**src/rtl/nn_pkg.sv**
```systemverilog
// -----------------------------------------------------------------------------
// nn_pkg -- shared definitions for the neuron_mac datapath.
//   state_t     : neuron FSM states (IDLE, ACCUM, BIAS, OUT)
//   DATA_W_DEF  : default signed width of activations, weights, bias, output
//   FRAC_W_DEF  : default fractional bits of the fixed-point format
//   sat_hi/lo() : largest / smallest value representable in a signed w-bit word
// -----------------------------------------------------------------------------
package nn_pkg;

    typedef enum logic [1:0] {
        ST_IDLE  = 2'd0,
        ST_ACCUM = 2'd1,
        ST_BIAS  = 2'd2,
        ST_OUT   = 2'd3
    } state_t;

    localparam int DATA_W_DEF = 16;
    localparam int FRAC_W_DEF = 13;

    function automatic longint sat_hi(input int w);
        return (longint'(1) <<< (w - 1)) - longint'(1);
    endfunction

    function automatic longint sat_lo(input int w);
        return -(longint'(1) <<< (w - 1));
    endfunction

endpackage

```
**src/rtl/neuron_coef_rf.sv**
```systemverilog
// -----------------------------------------------------------------------------
// neuron_coef_rf -- coefficient register file for one neuron.
// Holds NUM_IN weights (index 0..NUM_IN-1) and the bias (index NUM_IN).
// Ports:
//   clk    : clock, rising edge
//   reset  : asynchronous active-low reset, clears every coefficient
//   we     : write strobe (already qualified by the caller's FSM state)
//   addr   : write index; indices above NUM_IN are dropped
//   wdata  : coefficient value
//   raddr  : weight read index (combinational read)
//   rdata  : weight at raddr
//   bias   : bias coefficient
// -----------------------------------------------------------------------------
module neuron_coef_rf
    import nn_pkg::*;
#(
    parameter int NUM_IN = 5,
    parameter int DATA_W = DATA_W_DEF
) (
    input  logic                           clk,
    input  logic                           reset,
    input  logic                           we,
    input  logic [$clog2(NUM_IN+1)-1:0]    addr,
    input  logic [DATA_W-1:0]              wdata,
    input  logic [$clog2(NUM_IN+1)-1:0]    raddr,
    output logic [DATA_W-1:0]              rdata,
    output logic [DATA_W-1:0]              bias
);

    localparam int ADDR_W = $clog2(NUM_IN + 1);

    logic [DATA_W-1:0] mem [NUM_IN+1];

    always_ff @(posedge clk or negedge reset) begin
        if (!reset) begin
            for (int i = 0; i <= NUM_IN; i++) begin
                mem[i] <= '0;
            end
        end else if (we && (addr <= ADDR_W'(NUM_IN))) begin
            mem[addr] <= wdata;
        end
    end

    assign rdata = mem[raddr];
    assign bias  = mem[NUM_IN];

endmodule

```
**src/rtl/neuron_mac.sv**
```systemverilog
// -----------------------------------------------------------------------------
// neuron_mac -- single fixed-point neuron: sum(act[k]*W[k]) + B, rescaled,
// saturated and optionally rectified.
// Optional feature macro: NEURON_MAC_RELU_EN (negative results forced to 0).
// Ports:
//   clk       : clock, rising edge
//   reset     : asynchronous active-low reset
//   w_we      : coefficient write strobe (honoured only while idle)
//   w_addr    : coefficient index, 0..NUM_IN-1 weights, NUM_IN bias
//   w_data    : signed coefficient value
//   in_valid  : activation beat valid
//   in_ready  : activation beat accepted when in_valid && in_ready
//   in_data   : signed activation, beat k pairs with weight k
//   out_valid : result valid, held until out_ready
//   out_ready : downstream accepts the result
//   out_data  : signed neuron result
//   out_sat   : result was clipped by saturation
// -----------------------------------------------------------------------------
module neuron_mac
    import nn_pkg::*;
#(
    parameter int NUM_IN = 5,
    parameter int DATA_W = DATA_W_DEF,
    parameter int FRAC_W = FRAC_W_DEF
) (
    input  logic                           clk,
    input  logic                           reset,
    input  logic                           w_we,
    input  logic [$clog2(NUM_IN+1)-1:0]    w_addr,
    input  logic [DATA_W-1:0]              w_data,
    input  logic                           in_valid,
    output logic                           in_ready,
    input  logic [DATA_W-1:0]              in_data,
    output logic                           out_valid,
    input  logic                           out_ready,
    output logic [DATA_W-1:0]              out_data,
    output logic                           out_sat
);

    localparam int ADDR_W = $clog2(NUM_IN + 1);
    localparam int PROD_W = 2 * DATA_W;
    localparam int ACC_W  = PROD_W + $clog2(NUM_IN);
    // One guard bit over the wider of acc and the shifted bias keeps the
    // bias addition exact.
    localparam int SUM_W  = ((ACC_W > DATA_W + FRAC_W) ? ACC_W : DATA_W + FRAC_W) + 1;
    localparam logic [ADDR_W-1:0]       LAST_K  = ADDR_W'(NUM_IN - 1);
    localparam logic signed [SUM_W-1:0] SUM_MAX = SUM_W'(sat_hi(DATA_W));
    localparam logic signed [SUM_W-1:0] SUM_MIN = SUM_W'(sat_lo(DATA_W));

    state_t state, state_nxt;

    logic                     accept;
    logic                     coef_we;
    logic [ADDR_W-1:0]        k;
    logic signed [ACC_W-1:0]  acc;
    logic signed [DATA_W-1:0] act;
    logic signed [DATA_W-1:0] w_rd;
    logic signed [DATA_W-1:0] b_rd;
    logic signed [PROD_W-1:0] prod;
    logic signed [ACC_W-1:0]  prod_ext;
    logic signed [SUM_W-1:0]  sum;
    logic signed [SUM_W-1:0]  r;
    logic signed [DATA_W-1:0] res_d;
    logic                     res_sat;
    logic signed [DATA_W-1:0] out_q;
    logic                     sat_q;

    function automatic logic signed [DATA_W-1:0] sat_val(input logic signed [SUM_W-1:0] v);
        if (v > SUM_MAX) begin
            return DATA_W'(SUM_MAX);
        end else if (v < SUM_MIN) begin
            return DATA_W'(SUM_MIN);
        end
        return DATA_W'(v);
    endfunction

    function automatic logic is_clipped(input logic signed [SUM_W-1:0] v);
        return (v > SUM_MAX) || (v < SUM_MIN);
    endfunction

    neuron_coef_rf #(
        .NUM_IN (NUM_IN),
        .DATA_W (DATA_W)
    ) u_coef (
        .clk   (clk),
        .reset (reset),
        .we    (coef_we),
        .addr  (w_addr),
        .wdata (w_data),
        .raddr (k),
        .rdata (w_rd),
        .bias  (b_rd)
    );

    // ---------------- FSM: state register ----------------
    always_ff @(posedge clk or negedge reset) begin
        if (!reset) begin
            state <= ST_IDLE;
        end else begin
            state <= state_nxt;
        end
    end

    // ---------------- FSM: next state ----------------
    always_comb begin
        state_nxt = state;
        case (state)
            ST_IDLE:  if (accept) state_nxt = (NUM_IN == 1) ? ST_BIAS : ST_ACCUM;
            ST_ACCUM: if (accept && (k == LAST_K)) state_nxt = ST_BIAS;
            ST_BIAS:  state_nxt = ST_OUT;
            ST_OUT:   if (out_ready) state_nxt = ST_IDLE;
            default:  state_nxt = ST_IDLE;
        endcase
    end

    // ---------------- FSM: outputs ----------------
    always_comb begin
        in_ready  = (state == ST_IDLE) || (state == ST_ACCUM);
        out_valid = (state == ST_OUT);
        // Coefficients are frozen while a frame is in flight.
        coef_we   = w_we && (state == ST_IDLE);
    end

    assign accept = in_valid && in_ready;

    // ---------------- Datapath: multiply ----------------
    assign act      = in_data;
    assign prod     = PROD_W'(act) * PROD_W'(w_rd);
    assign prod_ext = ACC_W'(prod);

    // ---------------- Datapath: bias, rescale, saturate ----------------
    assign sum = SUM_W'(acc) + (SUM_W'(b_rd) <<< FRAC_W);
    assign r   = sum >>> FRAC_W;

    always_comb begin
        res_d   = sat_val(r);
        res_sat = is_clipped(r);
`ifdef NEURON_MAC_RELU_EN
        if (res_d < 0) begin
            res_d   = '0;
            res_sat = 1'b0;
        end
`endif
    end

    // ---------------- Datapath: accumulate and register result ----------------
    always_ff @(posedge clk or negedge reset) begin
        if (!reset) begin
            acc   <= '0;
            k     <= '0;
            out_q <= '0;
            sat_q <= 1'b0;
        end else begin
            case (state)
                ST_IDLE: begin
                    if (accept) begin
                        acc <= prod_ext;
                        k   <= ADDR_W'(1);
                    end
                end
                ST_ACCUM: begin
                    if (accept) begin
                        acc <= acc + prod_ext;
                        k   <= k + ADDR_W'(1);
                    end
                end
                ST_BIAS: begin
                    out_q <= res_d;
                    sat_q <= res_sat;
                    k     <= '0;
                end
                default: ;
            endcase
        end
    end

    assign out_data = out_q;
    assign out_sat  = sat_q;

endmodule

```
**config.mk**
```make
export PLATFORM = ihp-sg13g2
export DESIGN_NAME = neuron_mac
export DESIGN_NICKNAME = d
export VERILOG_FILES = /design/src/rtl/nn_pkg.sv /design/src/rtl/neuron_coef_rf.sv /design/src/rtl/neuron_mac.sv
export SDC_FILE = /design/constraint.sdc
export NUM_CORES = 1
export LEC_CHECK = 0
export BUFFER_PORTS_ARGS = -buffer_cell sg13g2_buf_2
export CAP_MARGIN = 20
export CORE_UTILIZATION = 50
export DETAILED_ROUTE_END_ITERATION = 10
export PLACE_DENSITY = 0.66
export SLEW_MARGIN = 20
export SYNTH_ARGS = -nofsm -noshare
export SYNTH_HDL_FRONTEND = slang
export SYNTH_SLANG_ARGS = --single-unit
```
**constraint.sdc**
```tcl
create_clock -name clk -period 7.1 [get_ports clk]
set_input_delay 0.71 -clock clk [delete_from_list [all_inputs] [get_ports clk]]
set_output_delay 0.71 -clock clk [all_outputs]
set_load 0.01 [all_outputs]
```
==> results of run 1 <==
[layout make-up]
cell class	count	area, µm²
clock buffers	49	2220
clock inverters	7	38.1
fillers	5500	43400
inverters	140	773
multi-input cells	3126	33800
flip-flops and latches	153	7500
repair buffers	469	3970
[registers in the layout, summed over array words and instances (netlist names)]
register / flops
acc: 35
k: 3
u_coef.mem: 80
out_data: 16
u_coef.bias: 16
out_sat: 1
state: 2
[worst min-delay path by stage]
| stage | start | endpoint |
|---|---|---|
| detailed placement | out_data[8] | out_data[8] |
| CTS | out_data[6] | out_data[6] |
| global route | out_data[15] | out_data[15] |
| global placement | out_data[6] | out_data[6] |
| finish | out_data[8] | out_data[8] |
| floorplan | u_coef.mem[16] | u_coef.mem[16] |
[cells in the mapped netlist, types with 14 or more instances]
| library cell | number | area share, % |
|---|---|---|
| o21ai_1 | 350 | 6.9 |
| buf_1 | 281 | 4.4 |
| xnor2_1 | 410 | 13 |
| inv_1 | 134 | 1.6 |
| nand2b_1 | 117 | 2.3 |
| buf_4 | 41 | 1.3 |
| mux2_1 | 172 | 6.8 |
| nor3_1 | 66 | 1.3 |
| a21o_1 | 123 | 3.4 |
| a221oi_1 | 72 | 2.3 |
| dfrbpq_1 | 153 | 16 |
| nor2b_1 | 36 | 0.71 |
| and4_1 | 19 | 0.60 |
| nand3b_1 | 14 | 0.39 |
| a21oi_2 | 15 | 0.47 |
| buf_8 | 20 | 1.0 |
| nand2_1 | 449 | 7.1 |
| or2_1 | 41 | 0.81 |
| and2_1 | 74 | 1.5 |
| nor4_1 | 26 | 0.61 |
| and3_1 | 24 | 0.66 |
| a21oi_1 | 277 | 5.4 |
| buf_2 | 99 | 1.9 |
| a22oi_1 | 93 | 2.2 |
| xor2_1 | 155 | 4.9 |
| nand3_1 | 128 | 2.5 |
| nand4_1 | 45 | 1.1 |
| or3_1 | 22 | 0.61 |
| nor2_1 | 338 | 5.3 |
[critical path: cells and delay by family, from the launching register on]
family	cells	cell delay, ps
XOR/XNOR	5	880
AND/OR/NAND/NOR	6	850
buffers and inverters	5	700
flip-flops	1	250
AO/OA/AOI/OAI	23	3500
multiplexers	2	440
[cell usage in the layout (no fill, tap or decap), types with 11 or more instances in the layout]
cell type	synthesis	routed
xor2_1	155	155
and3_1	24	23
xnor2_1	410	410
nand2_1	449	446
and4_1	19	19
mux4_1	11	11
a21oi_2	15	21
a22oi_1	93	93
buf_1	281	321
nor2_2	13	16
inv_1	134	141
or3_1	22	20
buf_16	4	49
nor2_1	338	335
nor3_1	66	64
a21oi_1	277	271
mux2_1	172	170
nand2b_1	117	116
or2_1	41	41
o21ai_1	350	350
nor4_1	26	25
nand3b_1	14	14
buf_2	99	120
and2_1	74	73
buf_4	41	12
nor2b_1	36	35
a21o_1	123	119
nand4_1	45	45
nand3_1	128	128
dfrbpq_1	153	151
buf_8	20	16
a221oi_1	72	72
[kinds of logic (layout without fill, tap and decap cells)]
logic type / count (synthesis) / count (layout)
flops: 153 / 153
simple gates: 1442 / 1442
buf+inv: 585 / 665
xor+xnor: 565 / 565
mux: 185 / 185
compound gates: 934 / 934
[metrics by stage]
| step | setup slack [ps] | instance area (µm²) | TNS [ps] | utilization (%) |
|---|---|---|---|---|
| after floorplan | 990 | 46200 | 0 | - |
| after global placement | -52.9 | 44500 | -64.2 | 48.5 |
| after detailed placement | -115 | 44500 | -272 | 48.5 |
| after CTS | 4.84 | 46900 | 0 | 51.1 |
| after global routing | -106 | 48300 | -330 | 52.7 |
| final | 363 | 48300 | 0 | 52.7 |
[timing repair]
| action | 4_1_cts | 5_1_grt |
|---|---|---|
| setup buffers | 4 | 150 |
| pin swaps | 3 | 118 |
| resized for setup | 0 | 52 |
| endpoints found under the setup margin | 4 | 9 |
[routing by layer]
layer   GRT usage (%)  wire [µm]  up-vias
Metal1              -          -    13252
Metal3           18.7      47400      919
Metal4          0.275       6500       18
Metal2           29.5      55400    12199
Metal5         0.0739        272        -
==> flow_summary.toml, run 1 <==
[run_status]
status = "finished, violations left"
violations = "max-fanout violations"

[clocking]
numCtsBuffers = 49
clockBufferDepth = 3
htreeDepth = 5
cts_hold_buf = 0
clock_sinks = 153
cts_tree = "done"
cts-root-buf = "buf_16"
clkTransAtPathRegs_ps = 20
worstSkewPairLatency_ps = 300

[logic_synthesis]
yosysWarningCount = 1
synth_xor_area_share_pct = 17.8
syn_inst = 3864
syn_area_per_cell_um2 = 11.9
ys_seq_elements = 153
muxShareOfSynthArea_pct = 7.76
synth_cell_type_count = 41
synth_comb_area_leader = "simple AND/OR/NAND/NOR gates"
synth_compound_area_share_pct = 20.8
ys_seq_area_share_pct = 16.2
synthSimpleGateAreaFrac_pct = 26.7
synth_flop_cell = "dfrbpq_1"
synth_area_um2 = 46200
syn_nets = 3904

[setup_path]
reg2reg_to = "acc[31]"
reg2reg_slack_ps = 360
cp-endpoint = "acc[31]"
max_stage_delay_ps = 290
critPathLaunchType = "flip-flop"
arrival_ps = 6900
crit_start = "k[1]"
crit_path_end_kind = "flip-flop"
cp_max_fo = 8
cp_common_cell = "o21ai_1"
worstReg2RegStart = "k[1]"
r2r_cells = 41
cpMaxStageDelayCell = "mux4_1"
required_ps = 7270
path_class = "flip-flop to flip-flop"

[sta]
finalSetupViolCount = 0
maxSlewHeadroom_pct = 81.0
finalCritPeriodShare_pct = 94.9
drv_slew = 0
hold_viol = 0
skew_ps = 16.7
holdWs_ps = 299
tightest_slew_ps = 477
fmax_mhz = 148
drv_fanout = 1
fin_crit_ps = 6740

[floorplanning]
fp.dieH_um = 339
initial_core_util_pct = 50.3
core_area_um2 = 91700
die_area_um2 = 115000
rows = 80
tap_cells = 0
io_pins = 59
die_w_um = 339

[min_path]
worstHoldPathCells = 2
hp-class = "flip-flop to flip-flop"

[grt]
grt_pass1_vias = 24115
grt.overflow.total = 0
grt_max_degree = 17
grt_pass1_wl_mm = 165
antenna_found_initial = 0
track_usage_pct = 11.9

[detailed_routing]
vias = 26388
drc = 0
drt-total-wl_mm = 110
ant_nets = 0
first_pass_iters = 7
via_per_inst = 6.69
wl_per_cell_um = 27.8
first_iter_violations = 1800

[placed_design]
dp_hpwl_mm = 88.4
place_inst = 3735
place.gp.congestion = 0.507
port_buffers = 58

[final_layout]
layout-drive-gt1-share_pct = 7.30
instances_no_fill = 3944
insertedDiodeCount = 0
layout.nets = 3979
area_growth_pct = 4.67

[flow_run]
drv_cap = 0
Power of run 1 is not shown: default switching activity piles up to over one toggle a cycle in this logic, so the estimate is an artifact.
==> run 2, diff against run 1 <==
- SYNTH_HIERARCHICAL: not set -> 1
- clock period: 7.1 -> 7.19 ns (I/O delays scaled with it)
==> flow_summary.toml, run 2 <==
[run_status]
status = "finished, violations left"
violations = "max-fanout violations"

[detailed_routing]
first_iter_violations = 1804
drt-total-wl_mm = 94.1
ant_nets = 0
wl_metal3_mm = 38.6
drc = 0
metal2_length_mm = 49.6
via_per_inst = 6.60
first_pass_iters = 5
metal4WireLength_mm = 5.70
vias = 24692
wl_per_cell_um = 25.1

[logic_synthesis]
synth_xor_area_share_pct = 18.9
synth_top_area_share_pct = 17.3
yosysWarningCount = 4
synth_area_leaders = "dfrbpq_1 (17%), xnor2_1 (14%), nand2_1 (8.0%)"
synth_area_um2 = 43300
synth_cell_type_count = 41
synth_most_common_cell = "nand2_1"
synth_compound_area_share_pct = 20.6
synthTopCellsByCount = "nand2_1 (479), xnor2_1 (412), o21ai_1 (336)"
synth_flop_cell = "dfrbpq_1"
syn_nets = 3651
muxShareOfSynthArea_pct = 6.94
ys_seq_area_share_pct = 17.3
syn_inst = 3611
ys_seq_elements = 153
synth_area_leader_cell = "dfrbpq_1"
synth_comb_area_leader = "simple AND/OR/NAND/NOR gates"
syn_area_per_cell_um2 = 12.0
synthSimpleGateAreaFrac_pct = 26.2

[setup_path]
cp-endpoint = "acc[34]"
max_stage_delay_ps = 280
required_ps = 7360
crit_start = "k[1]"
reg2reg_slack_ps = 380
crit_path_end_kind = "flip-flop"
arrival_ps = 6980
r2r_cells = 44
reg2reg_to = "acc[34]"
cpMaxStageDelayCell = "dfrbpq_1"
critPathLaunchType = "flip-flop"
worstReg2RegStart = "k[1]"
cp_max_fo = 7
path_class = "flip-flop to flip-flop"

[final_layout]
top_regs = "u_coef/mem x80, acc x35"
insertedDiodeCount = 0
mostFrequentLayoutCell = "nand2_1"
area_growth_pct = 5.33
layout-drive-gt1-share_pct = 5.61
largest_reg_flops = 80
largest_register = "u_coef/mem"
layout.nets = 3777
instances_no_fill = 3742
fillers = 5030
final_cell_mix = "nand2_1 (479), xnor2_1 (412), o21ai_1 (336)"

[floorplanning]
rows = 77
core_area_um2 = 85500
die_area_um2 = 108000
tap_cells = 0
die_w_um = 329
fp.dieH_um = 329
io_pins = 59
initial_core_util_pct = 50.6

[grt]
antenna_found_initial = 0
grt_max_degree = 17
track_usage_pct = 10.9
grt_pass1_vias = 22629
grt_pass1_wl_mm = 147
grt.overflow.total = 0

[clocking]
clkTransAtPathRegs_ps = 20
cts_hold_buf = 0
clock_sinks = 153
numCtsBuffers = 49
worstSkewPairLatency_ps = 290
clockBufferDepth = 3
cts-root-buf = "buf_16"
htreeDepth = 5
cts_tree = "done"

[sta]
skew_ps = 9.84
drv_fanout = 1
fmax_mhz = 147
tns_ps = 0
maxSlewHeadroom_pct = 66.8
hold_viol = 0
finalSetupViolCount = 0
tightest_slew_ps = 832
drv_slew = 0
finalCritPeriodShare_pct = 94.8
setup_ws_ps = 376
fin_crit_ps = 6810

[placed_design]
place_inst = 3571
place.gp.congestion = 0.491
dp_hpwl_mm = 76.4
pre_cts_ws_ps = 70.3
port_buffers = 58

[flow_run]
drv_cap = 0

[min_path]
hp-class = "flip-flop to flip-flop"
hold_start = "out_data[8]"
==> run 2: through the flow <==
| step | cell area [µm²] | hold slack (ps) | utilization, % |
|---|---|---|---|
| after CTS | 44600 | 303 | 52.1 |
| after detailed placement | 42300 | 296 | 49.5 |
| after global placement | 42300 | 291 | 49.5 |
| final | 45600 | 300 | 53.3 |
| after global routing | 45600 | 318 | 53.3 |
| after floorplan | 43300 | 287 | - |
==> run 2: worst max-delay path, delay by kind of cell (launching register included) <==
| kind | cells | cell delay, ps |
|---|---|---|
| and+or+nand+nor | 10 | 1260 |
| AOI/OAI and AO/OA | 17 | 2410 |
| muxes | 2 | 330 |
| DFF | 1 | 280 |
| xor gates and xnor gates | 7 | 1320 |
| buffers and inverters | 8 | 1100 |
==> run 2: cells by family (layout without fill, tap and decap cells) <==
logic type	Yosys count	after routing
and+or+nand+nor	1342	1342
AOI/OAI and AO/OA	874	874
xor gates and xnor gates	565	565
buffers and inverters	512	643
muxes	165	165
DFF	153	153
==> run 2: what timing repair did <==
item                                    CTS  global route
resized for setup                         0            16
endpoints found under the setup margin    0            11
setup buffers                             0           115
==> run 2: routing by layer <==
layer | global-route usage [%] | share of wire, % | vias up
Metal1 | - | - | 12509
Metal2 | 28.3 | 53 | 11143
Metal3 | 16.3 | 41 | 1029
Metal4 | 0.278 | 6.1 | 11
Metal5 | 0 | 0.077 | -
==> run 2: worst min-delay path by stage <==
stage	end	slack (ps)	cells past startpoint
floorplan	acc[11]	290	2
finish	out_data[8]	300	2
global placement	out_data[13]	290	2
global route	out_data[4]	320	2
detailed placement	out_data[5]	300	2
CTS	out_data[5]	300	2
==> run 2: area by class of cell <==
cell class | count | area, µm² | share of cell area (%)
Sequential cell | 153 | 7500 | 16.4
Timing Repair Buffer | 438 | 3520 | 7.72
Multi-Input combinational cell | 2946 | 31500 | 69.1
Clock buffer | 49 | 2220 | 4.87
Inverter | 149 | 815 | 1.79
Clock inverter | 7 | 38.1 | 0.0835
Power of run 2 is left out for the same reason.
==> run 3, diff against run 2 <==
- CELL_PAD_IN_SITES_DETAIL_PLACEMENT: not set -> 0
- CELL_PAD_IN_SITES_GLOBAL_PLACEMENT: not set -> 1
- CORE_MARGIN: not set -> 25
- PLACE_DENSITY: 0.66 -> not set
- PLACE_DENSITY_LB_ADDON: not set -> 0.1
==> flow_summary.toml, run 3 (synthesis gave the netlist of run 2 again) <==
[run_status]
status = "finished, violations left"
violations = "max-fanout violations"

[floorplanning]
rows = 77
io_pins = 59
core_area_um2 = 85500
tap_cells = 0
initial_core_util_pct = 50.6
die_area_um2 = 119000
fp.dieH_um = 344
die_w_um = 344

[placed_design]
port_buffers = 58
dp_hpwl_mm = 80.2
placement.cell_area_um2 = 42300
place.gp.congestion = 0.486

[setup_path]
crit_buf_inv = 12
max_stage_delay_ps = 320
cp_max_fo = 8
arrival_ps = 6810
cp-endpoint = "acc[31]"
path_class = "flip-flop to flip-flop"
worstReg2RegStart = "k[0]"
reg2reg_slack_ps = 530
cpMaxStageDelayCell = "a221oi_1"
r2r_cells = 46
crit_start = "k[0]"
required_ps = 7340
critPathLaunchType = "flip-flop"
crit_family = "compound AO/OA/AOI/OAI gates"
crit_path_end_kind = "flip-flop"
reg2reg_to = "acc[31]"
cp_num_cells = 46

[clocking]
cts_tree = "done"
clock_sinks = 153
clkTransAtPathRegs_ps = 20
htreeDepth = 5
clockBufferDepth = 3
numCtsBuffers = 49
worstSkewPairLatency_ps = 290
cts-root-buf = "buf_16"

[sta]
maxSlewHeadroom_pct = 72.2
fin_crit_ps = 6660
holdWs_ps = 297
finalCritPeriodShare_pct = 92.6
drv_slew = 0
tightest_slew_ps = 697
fmax_mhz = 150
drv_fanout = 1
finalSetupViolCount = 0
skew_ps = 7.88
hold_viol = 0

[final_layout]
mostFrequentLayoutCell = "nand2_1"
largest_reg_flops = 80
layout-drive-gt1-share_pct = 6.35
final_cell_mix = "nand2_1 (479), xnor2_1 (412), o21ai_1 (336)"
layout.nets = 3796
insertedDiodeCount = 0
design_area_um2 = 45900
largest_register = "u_coef/mem"
top_regs = "u_coef/mem x80, acc x35"
area_growth_pct = 5.98

[grt]
grt_max_degree = 17
antenna_found_initial = 0
grt.overflow.total = 0
grt_pass1_wl_mm = 153
track_usage_pct = 10.7
grt_pass1_vias = 23085

[detailed_routing]
drc = 0
drt-total-wl_mm = 99.9
via_per_inst = 6.54
vias = 24609
ant_nets = 0
first_pass_iters = 5
first_iter_violations = 1567
wl_per_cell_um = 26.6

[flow_run]
drv_cap = 0

[min_path]
hp-class = "flip-flop to flip-flop"
## run 3: final cells by class
| cell class | instances | area, µm² |
|---|---|---|
| fill | 5074 | 39600 |
| timing repair buffer | 457 | 3760 |
| multi-input combinational | 2946 | 31600 |
| clock buffer | 49 | 2220 |
| inverter | 149 | 815 |
| sequential | 153 | 7500 |
| clock inverter | 7 | 38.1 |
## run 3: worst min-delay path by stage
| stage | to | from | depth (start not counted) |
|---|---|---|---|
| finish | out_data[8] | out_data[8] | 2 |
| global route | out_data[13] | out_data[13] | 2 |
| CTS | out_data[8] | out_data[8] | 2 |
| detailed placement | out_data[11] | out_data[11] | 2 |
| global placement | out_data[12] | out_data[12] | 2 |
| floorplan | acc[11] | acc[11] | 2 |
## run 3: what timing repair did
item / 4_1_cts / 5_1_grt
setup buffers: 9 / 129
hold buffers: 0 / 0
pin swaps: 3 / 82
setup endpoints to repair: 2 / 9
resized for setup: 0 / 35
## run 3: worst min-delay path: cells and delay by family, from the launching register on
kind	cells	cell delay, ps
DFF	1	170
buffers and inverters	1	30
AOI/OAI and AO/OA	1	50
## run 3: per-layer routing
layer / wire, µm / track usage (%)
Metal2: 53000 / 26.9
Metal3: 41800 / 16.4
Metal4: 5090 / 0.434
Metal5: 66 / 0
## run 3: stage by stage
step / std cells / utilization (%) / setup slack, ps / TNS (ps)
after global routing: 3761 / 53.7 / -30.9 / -54.6
after global placement: 3567 / 49.4 / 168 / 0
final: 3761 / 53.7 / 533 / 0
after CTS: 3632 / 52.2 / 3.46 / 0
after detailed placement: 3567 / 49.4 / -50.9 / -69.8
after floorplan: 3611 / - / 1340 / 0
Power of run 3 is left out for the same reason.
